==> src/rtl/apb_bank_master.sv <==
// apb_bank_master: two-port round-robin APB master for the GPIO expander register banks.
// Port A and port B requests are arbitrated, then one SETUP/ACCESS transfer is run
// with a one-hot bank select; completion is a one-cycle ack with err and read data.
// Define APB_TIMEOUT_EN to abort an ACCESS phase after TIMEOUT_CYCLES cycles without pready.
module apb_bank_master #(
    parameter int BANK_ADDR      = 2,
    parameter int DATA_WIDTH     = 8,
    parameter int ADDR_WIDTH     = 3,
    parameter int TIMEOUT_CYCLES = 16
) (
    input  logic                  pclk,
    input  logic                  preset,
    input  logic                  a_req,
    input  logic                  a_write,
    input  logic [BANK_ADDR-1:0]  a_bank,
    input  logic [ADDR_WIDTH-1:0] a_addr,
    input  logic [DATA_WIDTH-1:0] a_wdata,
    output logic                  a_ack,
    output logic [DATA_WIDTH-1:0] a_rdata,
    output logic                  a_err,
    input  logic                  b_req,
    input  logic                  b_write,
    input  logic [BANK_ADDR-1:0]  b_bank,
    input  logic [ADDR_WIDTH-1:0] b_addr,
    input  logic [DATA_WIDTH-1:0] b_wdata,
    output logic                  b_ack,
    output logic [DATA_WIDTH-1:0] b_rdata,
    output logic                  b_err,
    output logic [BANK_ADDR-1:0]  psel,
    output logic                  penable,
    output logic                  pwrite,
    output logic [ADDR_WIDTH-1:0] paddr,
    output logic [DATA_WIDTH-1:0] pwdata,
    input  logic [DATA_WIDTH-1:0] prdata,
    input  logic                  pready
);

    if (TIMEOUT_CYCLES < 1) begin : g_bad_timeout
        $error("TIMEOUT_CYCLES must be at least 1");
    end

    typedef enum logic [1:0] {IDLE, SETUP, ACCESS, DONE} state_e;

    state_e                state_q, state_d;
    logic                  gnt_q, gnt_d;     // port being served: 0 = A, 1 = B
    logic                  last_q, last_d;   // last granted port, loses the next tie
    logic                  wr_q, wr_d;
    logic [BANK_ADDR-1:0]  bank_q, bank_d;
    logic [ADDR_WIDTH-1:0] addr_q, addr_d;
    logic [DATA_WIDTH-1:0] wdata_q, wdata_d;
    logic                  done_err;         // err reported by the completion being entered

    logic [BANK_ADDR-1:0]  psel_q, psel_d;
    logic                  penable_q, penable_d;
    logic                  pwrite_q, pwrite_d;
    logic [ADDR_WIDTH-1:0] paddr_q, paddr_d;
    logic [DATA_WIDTH-1:0] pwdata_q, pwdata_d;
    logic                  a_ack_q, a_ack_d, b_ack_q, b_ack_d;
    logic                  a_err_q, a_err_d, b_err_q, b_err_d;
    logic [DATA_WIDTH-1:0] a_rdata_q, a_rdata_d, b_rdata_q, b_rdata_d;
    logic                  bus_on;
    logic                  rd_cap;

`ifdef APB_TIMEOUT_EN
    localparam int CNT_W = $clog2(TIMEOUT_CYCLES + 1);
    logic [CNT_W-1:0]      cnt_q, cnt_d;
`endif

    // State register and latched command
    always_ff @(posedge pclk) begin
        if (preset) begin
            state_q <= IDLE;
            gnt_q   <= 1'b0;
            last_q  <= 1'b1;
            wr_q    <= 1'b0;
            bank_q  <= '0;
            addr_q  <= '0;
            wdata_q <= '0;
`ifdef APB_TIMEOUT_EN
            cnt_q   <= '0;
`endif
        end else begin
            state_q <= state_d;
            gnt_q   <= gnt_d;
            last_q  <= last_d;
            wr_q    <= wr_d;
            bank_q  <= bank_d;
            addr_q  <= addr_d;
            wdata_q <= wdata_d;
`ifdef APB_TIMEOUT_EN
            cnt_q   <= cnt_d;
`endif
        end
    end

    // Next state: arbitration and command capture in IDLE, transfer sequencing after
    always_comb begin
        state_d  = state_q;
        gnt_d    = gnt_q;
        last_d   = last_q;
        wr_d     = wr_q;
        bank_d   = bank_q;
        addr_d   = addr_q;
        wdata_d  = wdata_q;
        done_err = 1'b0;
`ifdef APB_TIMEOUT_EN
        cnt_d    = cnt_q;
`endif
        unique case (state_q)
            IDLE: begin
                if (a_req || b_req) begin
                    gnt_d   = (a_req && b_req) ? ~last_q : b_req;
                    last_d  = gnt_d;
                    wr_d    = gnt_d ? b_write : a_write;
                    bank_d  = gnt_d ? b_bank  : a_bank;
                    addr_d  = gnt_d ? b_addr  : a_addr;
                    wdata_d = gnt_d ? b_wdata : a_wdata;
                    if ($onehot(bank_d)) begin
                        state_d = SETUP;
                    end else begin
                        state_d  = DONE;
                        done_err = 1'b1;
                    end
                end
            end
            SETUP: begin
                state_d = ACCESS;
`ifdef APB_TIMEOUT_EN
                cnt_d   = '0;
`endif
            end
            ACCESS: begin
                if (pready) begin
                    state_d = DONE;
`ifdef APB_TIMEOUT_EN
                // cnt_q counts completed waiting cycles, so this edge makes it TIMEOUT_CYCLES
                end else if (cnt_q == CNT_W'(TIMEOUT_CYCLES - 1)) begin
                    state_d  = DONE;
                    done_err = 1'b1;
                end else begin
                    cnt_d = cnt_q + 1'b1;
`endif
                end
            end
            DONE:    state_d = IDLE;
            default: state_d = IDLE;
        endcase
    end

    // Output next values, derived from the state being entered so every output is registered
    always_comb begin
        bus_on    = (state_d == SETUP) || (state_d == ACCESS);
        psel_d    = bus_on ? bank_d : '0;
        penable_d = (state_d == ACCESS);
        pwrite_d  = bus_on & wr_d;
        paddr_d   = bus_on ? addr_d  : '0;
        pwdata_d  = bus_on ? wdata_d : '0;
        a_ack_d   = (state_d == DONE) && !gnt_d;
        b_ack_d   = (state_d == DONE) &&  gnt_d;
        a_err_d   = a_ack_d ? done_err : a_err_q;
        b_err_d   = b_ack_d ? done_err : b_err_q;
        rd_cap    = (state_q == ACCESS) && pready && !wr_q;
        a_rdata_d = (rd_cap && !gnt_q) ? prdata : a_rdata_q;
        b_rdata_d = (rd_cap &&  gnt_q) ? prdata : b_rdata_q;
    end

    // Output registers
    always_ff @(posedge pclk) begin
        if (preset) begin
            psel_q    <= '0;
            penable_q <= 1'b0;
            pwrite_q  <= 1'b0;
            paddr_q   <= '0;
            pwdata_q  <= '0;
            a_ack_q   <= 1'b0;
            b_ack_q   <= 1'b0;
            a_err_q   <= 1'b0;
            b_err_q   <= 1'b0;
            a_rdata_q <= '0;
            b_rdata_q <= '0;
        end else begin
            psel_q    <= psel_d;
            penable_q <= penable_d;
            pwrite_q  <= pwrite_d;
            paddr_q   <= paddr_d;
            pwdata_q  <= pwdata_d;
            a_ack_q   <= a_ack_d;
            b_ack_q   <= b_ack_d;
            a_err_q   <= a_err_d;
            b_err_q   <= b_err_d;
            a_rdata_q <= a_rdata_d;
            b_rdata_q <= b_rdata_d;
        end
    end

    assign psel    = psel_q;
    assign penable = penable_q;
    assign pwrite  = pwrite_q;
    assign paddr   = paddr_q;
    assign pwdata  = pwdata_q;
    assign a_ack   = a_ack_q;
    assign b_ack   = b_ack_q;
    assign a_err   = a_err_q;
    assign b_err   = b_err_q;
    assign a_rdata = a_rdata_q;
    assign b_rdata = b_rdata_q;

endmodule

==> config.mk <==
export PLATFORM = ihp-sg13g2
export DESIGN_NAME = apb_bank_master
export DESIGN_NICKNAME = d
export VERILOG_FILES = /design/src/rtl/apb_bank_master.sv
export SDC_FILE = /design/constraint.sdc
export NUM_CORES = 1
export LEC_CHECK = 0
export BUFFER_PORTS_ARGS = -buffer_cell sg13g2_buf_2
export CORE_MARGIN = 35
export CORE_UTILIZATION = 35
export DETAILED_ROUTE_END_ITERATION = 7
export SLEW_MARGIN = 20
export SYNTH_ARGS = -nofsm -noshare
export SYNTH_HDL_FRONTEND = slang
export SYNTH_SLANG_ARGS = --single-unit
==> constraint.sdc <==
create_clock -name pclk -period 1.4 [get_ports pclk]
set_input_delay 0.28 -clock pclk [delete_from_list [all_inputs] [get_ports pclk]]
set_output_delay 0.28 -clock pclk [all_outputs]
set_load 0.03 [all_outputs]
* Yosys cells after proc, flatten, opt, wreduce, memory -nomap -nowiden
Cells that the tools add are included.
** Word-level totals
- Word-level logic and storage cells :: 66
- Bits of input ports :: 41
- Register bits after elaboration :: 53
- Output and inout bits :: 35
** Cells by class
- Equal/unequal tests :: 7
- Bitwise logic cells :: 3
- Add/subtract/negate cells :: 1
- Multiplexer cells :: 22
- Reductions and logical operators :: 15
** Operator list (count)
- 8-bit 2-to-1 mux :: 3
- 2-bit 2-to-1 mux :: 6
- 1-bit 2-to-1 mux :: 9
- 3-bit 2-to-1 mux :: 3
- 2-bit equality test, second input constant :: 4
- 2-bit case mux with 4 select lines :: 1
- 1-bit logical AND :: 7
- 2-bit by 1-bit equality test with 1-bit output, second input constant :: 3
- 1-bit zero test :: 3
- 1-bit by 1-bit adder with 2-bit output :: 1
- 2-bit zero test :: 1
- 1-bit logical OR :: 2
- 1-bit inverter :: 2
- 2-bit AND reduction :: 1
- 2-bit OR reduction :: 1
- 1-bit bitwise AND :: 1

* Depth between registers and ports, before layout
Gate-level depths: netlist (run 1).
- Depth in word-level cells :: 12
- Gate-level depth with buffers :: 6
- Mapped depth without buffers :: 5

* Worst setup path before layout (run 1)
OpenSTA, ideal clock, no wires.
- Path type :: input -> register
- From :: in a_req
- To :: reg paddr_q[2], in the netlist paddr[2]
- Path buffers :: 1
- Required time :: 1265 ps
- Path slack :: 287 ps
- Setup time :: 135 ps
- Arrival time :: 978 ps
- Stages on the path :: 6
- Cells stage by stage :: nand2_2 > nand2_2 > mux2_1 > a21o_2 > buf_8 > nor4_2
** On the way
- Word-level cells in the longest chain between the ends :: 12
- Elaborated cells between the ends (all ways) :: 17
- Those cells by class :: add/sub: 1; eq/ne: 3; mux: 8; bitwise: 1; reduce/logical: 4
** Ends and longest elaborated chain
- start, declared :: line 13 : input logic a_req,
- 1-bit logical AND :: line 112 : gnt_d = (a_req && b_req) ? ~last_q : b_req;
- 1-bit 2-to-1 mux :: line 112
- 2-bit 2-to-1 mux :: line 115 : bank_d = gnt_d ? b_bank : a_bank;
- 1-bit by 1-bit adder with 2-bit output (implied by the code) :: line 118 : if ($onehot(bank_d)) begin
- 2-bit by 1-bit equality test with 1-bit output :: line 118
- 2-bit 2-to-1 mux :: line 118
- 2-bit 2-to-1 mux :: line 111 : if (a_req || b_req) begin
- 2-bit case mux with 4 select lines :: line 109 : unique case (state_q)
- 2-bit by 1-bit equality test with 1-bit output or 2-bit equality test (tied branches) :: line 152 : bus_on = (state_d == SETUP) || (state_d == ACCESS);
- 1-bit logical OR :: line 152
- 1-bit inverter (no line)
- 2-bit OR reduction (no line)
- end signal, assigned :: line 185 : paddr_q <= paddr_d;
- end, declared :: line 56 : logic [ADDR_WIDTH-1:0] paddr_q, paddr_d;
Parallel ways exist; a longest one is shown, timed or not.
A chain may end at the register's enable or synchronous reset.

* Final worst setup path (run 1)
- From :: reg state_q[0]
- To :: reg wdata_q[0]
** On the way
- Word-level cells in the longest chain between the ends :: 2
** Ends and longest elaborated chain
- start, declared :: line 44 : state_e state_q, state_d;
- start signal, assigned :: line 83 : state_q <= state_d;
- 2-bit zero test :: line 109
- 8-bit 2-to-1 mux :: line 109
- end signal, assigned :: line 89 : wdata_q <= wdata_d;
- end, declared :: line 50 : logic [DATA_WIDTH-1:0] wdata_q, wdata_d;
Every way passes these cells.

==> results of run 1 <==
-- sequential cells by signal (all words and copies together) (netlist names), 3 cells and up --
| name | count |
|---|---|
| wdata_q | 8 |
| paddr | 3 |
| b_rdata | 8 |
| addr_q | 3 |
| a_rdata | 8 |
| pwdata | 8 |
-- power breakdown --
part,switching [mW],internal (mW)
logic,0.451,0.277
clock network,0.315,0.244
registers,0.0540,2.33
-- Yosys cell counts --
master / count / area, sq um
dfrbpq_1: 53 / 2596
nor2_1: 31 / 225.0
a21oi_1: 23 / 208.7
nand2_1: 20 / 145.2
nand2b_1: 16 / 145.2
mux2_1: 15 / 272.2
nor3_1: 15 / 136.1
nor4_2: 9 / 196.0
buf_1: 7 / 50.80
buf_2: 6 / 54.43
inv_1: 6 / 32.66
nor4_1: 5 / 54.43
o21ai_1: 5 / 45.36
or2_1: 3 / 27.22
xnor2_1: 3 / 43.55
and2_1: 2 / 18.14
nand2_2: 2 / 21.77
nor3_2: 2 / 32.66
a21o_1: 1 / 12.70
a21o_2: 1 / 14.52
a22oi_1: 1 / 10.85
buf_8: 1 / 23.59
nand3_1: 1 / 9.072
nand3b_1: 1 / 12.70
nor2b_1: 1 / 9.072
tiehi: 1 / 7.258
-- final timing paths --
check / to / startpoint / cells past startpoint
max: wdata_q[0] / state_q[0] / 5
min: b_rdata[1] / prdata[1] / 3
max reg2reg: wdata_q[0] / state_q[0] / 5
min reg2reg: a_rdata[4] / a_rdata[4] / 2
-- worst max-delay path: cells and delay by family, from the launching register on --
family	cells	cell delay (ns)
DFF	1	0.23
buffers and inverters	1	0.18
and+or+nand+nor	4	0.65
-- area by class of cell --
type	count	area share [%]
inverters	6	0.5797
clock inverters	3	0.2899
tie cells	53	6.828
flip-flops and latches	53	46.09
repair buffers	95	14.78
multi-input cells	157	29.11
clock buffers	9	2.319
-- kinds of logic (layout without fill, tap and decap cells) --
logic type / count (synthesis) / in the layout
and+or+nand+nor: 108 / 108
DFF: 53 / 53
AOI/OAI and AO/OA: 31 / 31
buffers and inverters: 20 / 113
muxes: 15 / 15
xor gates and xnor gates: 3 / 3
other: 1 / 53
-- stage by stage --
stage / hold slack (ns) / cells / setup slack [ns] / power, mW
after CTS: 0.2119 / 376 / 0.2004 / 3.718
after floorplan: 0.2954 / 283 / 0.2872 / 2.923
after global placement: 0.2918 / 364 / 0.1861 / 3.147
after detailed placement: 0.2961 / 364 / 0.1538 / 3.158
after global routing: 0.1928 / 376 / 0.1004 / 3.855
final: 0.2278 / 376 / 0.2162 / 3.672
-- layer usage --
| layer | track usage [%] | vias to the layer above |
|---|---|---|
| Metal5 | 0 | - |
| Metal4 | 0 | 0 |
| Metal3 | 7.397 | 6 |
| Metal2 | 7.963 | 781 |
| Metal1 | - | 1061 |
==> reports/metrics.yaml, run 1 <==
fin_area_sq_mm: 0.005634
first_global_vias: 2012
fanout_violations: 0
muxShareOfSynthArea_pct: 6.178
final_cell_mix: "buf_2 (79), dfrbpq_1 (53), tiehi (53), nor2_1 (31), a21oi_1 (23)"
syn_avg_cell_area_sq_um: 19.07
fmax_mhz: 844.7
dieArea_sq_mm: 0.03319
cts_tree: "built"
wire_per_inst_um: 24.94
p_per_area_mw_per_mm2: 651.9
nWellTaps: 0
fillers: 722
ant_nets: 0
crit_required_ns: 1.51
drive_above_1_share_pct: 27.13
fin_crit_sh_pct: 84.56
yosys.area_share.simple_pct: 23.44
ys_types: 26
io-pin-count: 76
core_area_sq_mm: 0.01184
wirelength_metal2_um: 4491
synth_xor_area_share_pct: 0.9885
syn_area_sq_mm: 0.004405
power.leakage_nw: 407.9
nets: 416
clock_skew_ns: 0.003902
cts_setup_buffers: 0
ctsResizeCount: 0
worst_setup_path_start_kind: "flip-flop"
slew-limit-headroom_pct: 91.08
drc: 0
final-hold-violation-count: 0
cpMaxStageDelayCell: "nand2_1"
area_delta_synth_final_pct: 27.88
die_x_um: 182.2
final_core_util_pct: 47.59
rsz0062_at_grt: "no"
num_rows: 28
synth-seq-cells: 53
crit_top_cell: "nor2_1"
cts.sinks: 53
initial_core_util_pct: 37.22
overflow: 0
viasPerCell: 4.915
port_buffers: 75
grt_max_degree: 9
hp-class: "in -> reg"
worstPathArrival_ns: 1.29
status: "finished, final reports clean"
maxCapViolations: 0
crit_chain: "nor2_1 -> nand2_1 -> buf_2 -> nor2_1 -> nor3_1"
grt_first_pass_wirelength_um: 13890
cpPeakStageDelay_ns: 0.26
vias: 1848
dr.pass1.iters: 4
slew_viol_final: 0
maxUsedRoutingLayer: "Metal4"
clk_latency_ns: 0.23
multi_input_area_sq_mm: 0.001640
wl_metal4_um: 25
cts.clk_slew.worst_paths_ns: 0.05
hold_buffers: 0
gp_congestion: 0.5561
synth_compound_area_share_pct: 6.630
max-vdd-ir-drop_mv: 5.765
antenna_found_initial: 0
critPathKind: "reg -> reg"
numCtsBuffers: 9
synth_warnings: 1
clk_path_buf_depth: 2
synth_comb_area_leader: "simple AND/OR/NAND/NOR gates"
crit_path_end_kind: "flip-flop"
ff_latch_area_sq_mm: 0.002596
final_common_cell: "buf_2"
htree_levels: 3
die_h_um: 182.2
track_usage_pct: 3.836
dp_hpwl_um: 7982
cts-root-buf: "buf_4"
wl_metal3_um: 4861
crit_path_max_fanout: 8
wirelength_um: 9378
seq_area_frac_synth_pct: 58.94
synthCells: 231
tightest_slew_ns: 0.2238
rrSetupSlack_ns: 0.22
dr.first_iter.drc_count: 70
diodes: 0
setup_viol_count_final: 0
place_area_sq_mm: 0.005487
min_period_ns: 1.184
fin_tns_setup_ns: 0
Note: power is estimated with default switching activity, not from simulation.
==> run 2: changes to the inputs <==
- clock period: 1.4 -> 1.1 ns (I/O delays scaled with it)
==> run 2 against run 1 <==
Combinational power up 43%. Final area grew 4.1%. Power rose by 31%. Clock-buffer cell count stayed put. Flip-flop and latch count unchanged. Critical endpoint is now pwdata[4]. Critical path depth increased by 1. Routed wire length is 0.27% lower. Worst hold slack lost 0.070 ns. Highest routed layer unchanged. Via count is 2.4% higher.
==> reports/metrics.yaml, run 2 (synthesis results as in run 1) <==
status: "finished, final reports clean"
final_cell_mix: "buf_2 (84), tiehi (53), dfrbpq_1 (51), nor2_1 (30), a21oi_1 (23)"
dp_hpwl_um: 7867  # -1.4%
area_delta_synth_final_pct: 33.07
viasPerCell: 4.902  # -0.27%
share_seq_of_total_power_pct: 63.4  # -1.6 points
regToRegStartpoint: "state_q[0]"
worst_setup_path_start_kind: "flip-flop"
antenna_found_initial: 0  # unchanged
rrSetupSlack_ns: 0.09  # -0.13 ns
clkPwrFrac_pct: 14.9  # -0.3 points
crit_buf_inv: 2  # +1
p_total_mw: 4.794  # +31%
grt_first_pass_wirelength_um: 13800  # -0.67%
final-hold-violation-count: 0  # unchanged
clk_path_buf_depth: 2  # unchanged
clock_skew_ns: 0.004959  # +0.001057 ns
drive_above_1_share_pct: 31.09  # +4.0 points
first_global_vias: 2007  # -0.25%
slew-limit-headroom_pct: 92.50  # +1.4 points
crit_required_ns: 1.19  # -0.32 ns
slew_viol_final: 0  # unchanged
cpPeakStageDelay_ns: 0.21  # -0.05 ns
fmax_mhz: 988.9  # +17%
maxCapViolations: 0  # unchanged
switching_power_mw: 1.064  # +30%
crit_top_cell: "o21ai_1"
cts.sinks: 53  # unchanged
setup_viol_count_final: 0  # unchanged
dieArea_sq_mm: 0.03319  # unchanged
hp-class: "in -> reg"
gp_congestion: 0.5537  # -0.43%
min_period_ns: 1.011  # -0.1727 ns
wire_per_inst_um: 24.23  # -2.9%
die_h_um: 182.2  # unchanged
hold_buffers: 0  # unchanged
place_inst: 371  # +1.9%
dpl_worst_slack_ns: -0.01419  # -0.1680 ns
cpMaxStageDelayCell: "dfrbpq_2"
hold_path_end: "a_rdata[6]"
tightest_slew_ns: 0.1882  # -0.03562 ns
diodes: 0  # unchanged
cts_tree: "built"
sw_frac_of_total_pct: 22.18  # -0.12 points
max-vdd-ir-drop_mv: 8.375  # +45%
clk_latency_ns: 0.23  # about the same
critPathKind: "reg -> reg"
cp.depth: 6  # +1
num_rows: 28  # unchanged
wirelength_um: 9353  # -0.27%
layoutNonFillerInstCount: 386  # +2.7%
grt_max_degree: 9  # unchanged
power.leakage_nw: 406.3  # -0.39%
dr.first_iter.drc_count: 81  # +16%
hold_path_startpoint: "prdata[6]"
rsz0062_at_grt: "no"
final_core_util_pct: 49.52  # +1.9 points
die_x_um: 182.2  # unchanged
pwr-share-comb_pct: 21.7  # +1.9 points
r2r_cells: 6  # +1
p_per_area_mw_per_mm2: 817.8  # +25%
initial_core_util_pct: 37.22  # unchanged
io-pin-count: 76  # unchanged
r2r_end: "pwdata[4]"
core_area_sq_mm: 0.01184  # unchanged
p_int_mw: 3.730  # +31%
nWellTaps: 0  # unchanged
crit_chain: "buf_2 -> o21ai_1 -> o21ai_1 -> a21o_2 -> buf_4 -> nor4_1"
crit_path_end_kind: "flip-flop"
fanout_violations: 0  # unchanged
numCtsBuffers: 9  # unchanged
fin_crit_sh_pct: 91.93  # +7.4 points
ant_nets: 0  # unchanged
nets: 426  # +2.4%
hold_depth: 3  # unchanged
worstPathArrival_ns: 1.11  # -0.18 ns
vias: 1892  # +2.4%
hold_slack_ns: 0.1577  # -0.07004 ns
cts-root-buf: "buf_4"
port_buffers: 75  # unchanged
cts.clk_slew.worst_paths_ns: 0.05  # about the same
worst_slack_ns: 0.08881  # -0.1273 ns
crit_path_max_fanout: 8  # unchanged
fin_area_sq_mm: 0.005862  # +4.1%
track_usage_pct: 3.798  # -0.038 points
dr.pass1.iters: 4  # unchanged
fin_tns_setup_ns: 0  # unchanged
final_common_cell: "buf_2"
crit_family: "compound AO/OA/AOI/OAI gates"
overflow: 0  # unchanged
htree_levels: 3  # unchanged
drc: 0  # unchanged
place_area_sq_mm: 0.005670  # +3.3%
## run 2: tightest hold or removal path, cell delays in order
cell	delay [ns]
buf_2	0.06
nand2_1	0.03
a21oi_1	0.05
## run 2: worst max path at each step
stage / slack (ns) / from / endpoint
after detailed placement: -0.01 / a_req / pwdata[0]
after floorplan: 0.05 / a_req / paddr[2]
after global placement: 0.02 / a_req / pwdata[0]
after global routing: 0.003 / state_q[0] / pwdata[4]
final: 0.09 / state_q[0] / pwdata[4]
after CTS: 0.003 / state_q[1] / pwdata[2]
## run 2: power groups by stage
stage / registers (mW) / clock network [mW] / logic [mW]
floorplan: 3.19 / 0 / 0.526
global placement: 3.07 / 0 / 1.04
detailed placement: 3.07 / 0 / 1.05
CTS: 3.03 / 0.757 / 1.05
global route: 3.05 / 0.819 / 1.15
finish: 3.04 / 0.715 / 1.04
## run 2: what timing repair did
action | CTS | global route
setup buffers | 0 | 3
endpoints found under the hold margin | 0 | 0
setup endpoints to repair | 0 | 42
gates resized for setup | 0 | 7
## run 2: layout make-up
cell class,count,area [sq um]
fillers,680,5975
flip-flops and latches,53,2600
multi-input cells,157,1655
repair buffers,105,1043
tie cells,53,384.7
clock buffers,9,130.6
inverters,6,32.66
clock inverters,3,16.33
## run 2: per-layer routing
metal / up-vias / part of all wire, % / global-route usage [%] / wire [um]
Metal1: 1076 / - / - / -
Metal2: 810 / 47 / 7.924 / 4404
Metal3: 6 / 53 / 7.294 / 4935
Metal4: 0 / 0.14 / 0 / 13
Metal5: - / 0 / 0 / 0
==> run 3: changes to the inputs <==
- BUFFER_PORTS_ARGS: -buffer_cell sg13g2_buf_2 -> -buffer_cell sg13g2_buf_1
- SKIP_LAST_GASP: not set -> 1
==> run 3 against run 2 <==
Maximum frequency shrank 4.0%. Worst hold slack gained 0.0044 ns. Clock-buffer cell count is the same. Highest routed layer unchanged.
==> reports/metrics.yaml, run 3 (synthesis results as in run 1) <==
drive_above_1_share_pct: 11.00  # -20 points
final_cell_mix: "buf_1 (102), tiehi (53), dfrbpq_1 (51), nor2_1 (30), a21oi_1 (23)"
drc: 0  # unchanged
cp.depth: 6  # unchanged
first_global_vias: 2041  # +1.7%
regToRegStartpoint: "last_q"
worst_slack_ns: 0.04701  # -0.04181 ns
die_x_um: 182.2  # unchanged
power.leakage_nw: 396.2  # -2.5%
ant_nets: 0  # unchanged
worst_setup_path_start_kind: "flip-flop"
dr.first_iter.drc_count: 67  # -17%
crit_buf_inv: 1  # -1
grt_max_degree: 9  # unchanged
crit_start: "last_q"
worstPathArrival_ns: 1.15  # +0.04 ns
gp_congestion: 0.5560  # +0.42%
wire_per_inst_um: 24.13  # -0.42%
final-hold-violation-count: 0  # unchanged
viasPerCell: 4.800  # -2.1%
wirelength_um: 9652  # +3.2%
hold_buffers: 0  # unchanged
die_h_um: 182.2  # unchanged
tightest_slew_ns: 0.1857  # -0.002423 ns
dieArea_sq_mm: 0.03319  # unchanged
r2r_cells: 6  # unchanged
cts.sinks: 53  # unchanged
nWellTaps: 0  # unchanged
dr.pass1.iters: 4  # unchanged
slew_viol_final: 0  # unchanged
rsz0062_at_grt: "yes"
hp-class: "in -> reg"
slew-limit-headroom_pct: 92.59  # +0.097 points
crit_path_end_kind: "flip-flop"
hold_path_startpoint: "prdata[0]"
diodes: 0  # unchanged
critPathKind: "reg -> reg"
initial_core_util_pct: 37.22  # unchanged
clk_path_buf_depth: 2  # unchanged
fin_tns_setup_ns: 0  # unchanged
clock_skew_ns: 0.005368  # +0.0004094 ns
max-vdd-ir-drop_mv: 8.481  # +1.3%
cts.clk_slew.worst_paths_ns: 0.05  # about the same
fanout_violations: 0  # unchanged
overflow: 0  # unchanged
num_rows: 28  # unchanged
maxCapViolations: 0  # unchanged
io-pin-count: 76  # unchanged
status: "finished, final reports clean"
core_area_sq_mm: 0.01184  # unchanged
p_total_mw: 4.831  # +0.77%
port_buffers: 75  # unchanged
htree_levels: 3  # unchanged
final_common_cell: "buf_1"
setup_viol_count_final: 0  # unchanged
fmax_mhz: 949.7  # -4.0%
dp_hpwl_um: 8126  # +3.3%
track_usage_pct: 3.882  # +0.084 points
cts-root-buf: "buf_4"
numCtsBuffers: 9  # unchanged
crit_required_ns: 1.20  # about the same
fin_crit_sh_pct: 95.73  # +3.8 points
p_per_area_mw_per_mm2: 827.7  # +1.2%
dpl_worst_slack_ns: -0.05175  # -0.03756 ns
nets: 440  # +3.3%
min_period_ns: 1.053  # +0.04181 ns
cpPeakStageDelay_ns: 0.22  # about the same
vias: 1920  # +1.5%
area_delta_synth_final_pct: 32.50
cpMaxStageDelayCell: "a21o_2"
hold_depth: 3  # unchanged
antenna_found_initial: 0  # unchanged
clk_latency_ns: 0.23  # about the same
crit_top_cell: "nand2_2"
crit_path_max_fanout: 7  # -1
cts_tree: "built"
crit_family: "simple AND/OR/NAND/NOR gates"
crit_chain: "nand2_2 -> nand2_2 -> mux2_1 -> a21o_2 -> buf_8 -> nor4_2"
grt_first_pass_wirelength_um: 14170  # +2.7%
run 3: layout make-up:
type | instances | area [sq um]
Fill cell | 714 | 6000
Sequential cell | 53 | 2600
Multi-Input combinational cell | 157 | 1655
Inverter | 6 | 32.66
Timing Repair Buffer | 119 | 1018
Clock inverter | 3 | 16.33
Clock buffer | 9 | 130.6
Tie cell | 53 | 384.7
run 3: layer usage:
layer   vias to the layer above  routed length (um)  GRT usage (%)
Metal5                        -                   0              0
Metal4                        0                  16              0
Metal3                        4                5003          7.345
Metal2                      812                4632          8.235
Metal1                     1104                   -              -
run 3: timing repair:
| item | in CTS | in global routing |
|---|---|---|
| setup buffers | 0 | 4 |
| endpoints found under the hold margin | 0 | 0 |
| gates resized for setup | 0 | 11 |
| setup endpoints to repair | 0 | 43 |
run 3: report_power, final:
| group | switching, mW | total [mW] | internal (mW) |
|---|---|---|---|
| logic | 0.621 | 1.07 | 0.451 |
| clock network | 0.411 | 0.722 | 0.310 |
| registers | 0.0674 | 3.04 | 2.97 |
run 3: final timing paths:
path	to	slack (ns)
min reg2reg	a_rdata[7]	0.31
min	b_rdata[0]	0.16
max reg2reg	pwdata[7]	0.05
max	pwdata[7]	0.05
run 3: stage by stage:
stage | instances | util [%] | area (sq um) | hold WS, ns
global placement | 384 | 47.30 | 5599 | 0.2872
finish | 400 | 49.31 | 5837 | 0.1621
global route | 400 | 49.31 | 5837 | 0.1441
floorplan | 283 | - | 4783 | 0.2954
CTS | 396 | 48.54 | 5746 | 0.1505
detailed placement | 384 | 47.30 | 5599 | 0.2922
run 3: tightest hold or removal path: stages:
cell and delay (ns):
buf_1 0.06, nand2_1 0.04, a21oi_1 0.05
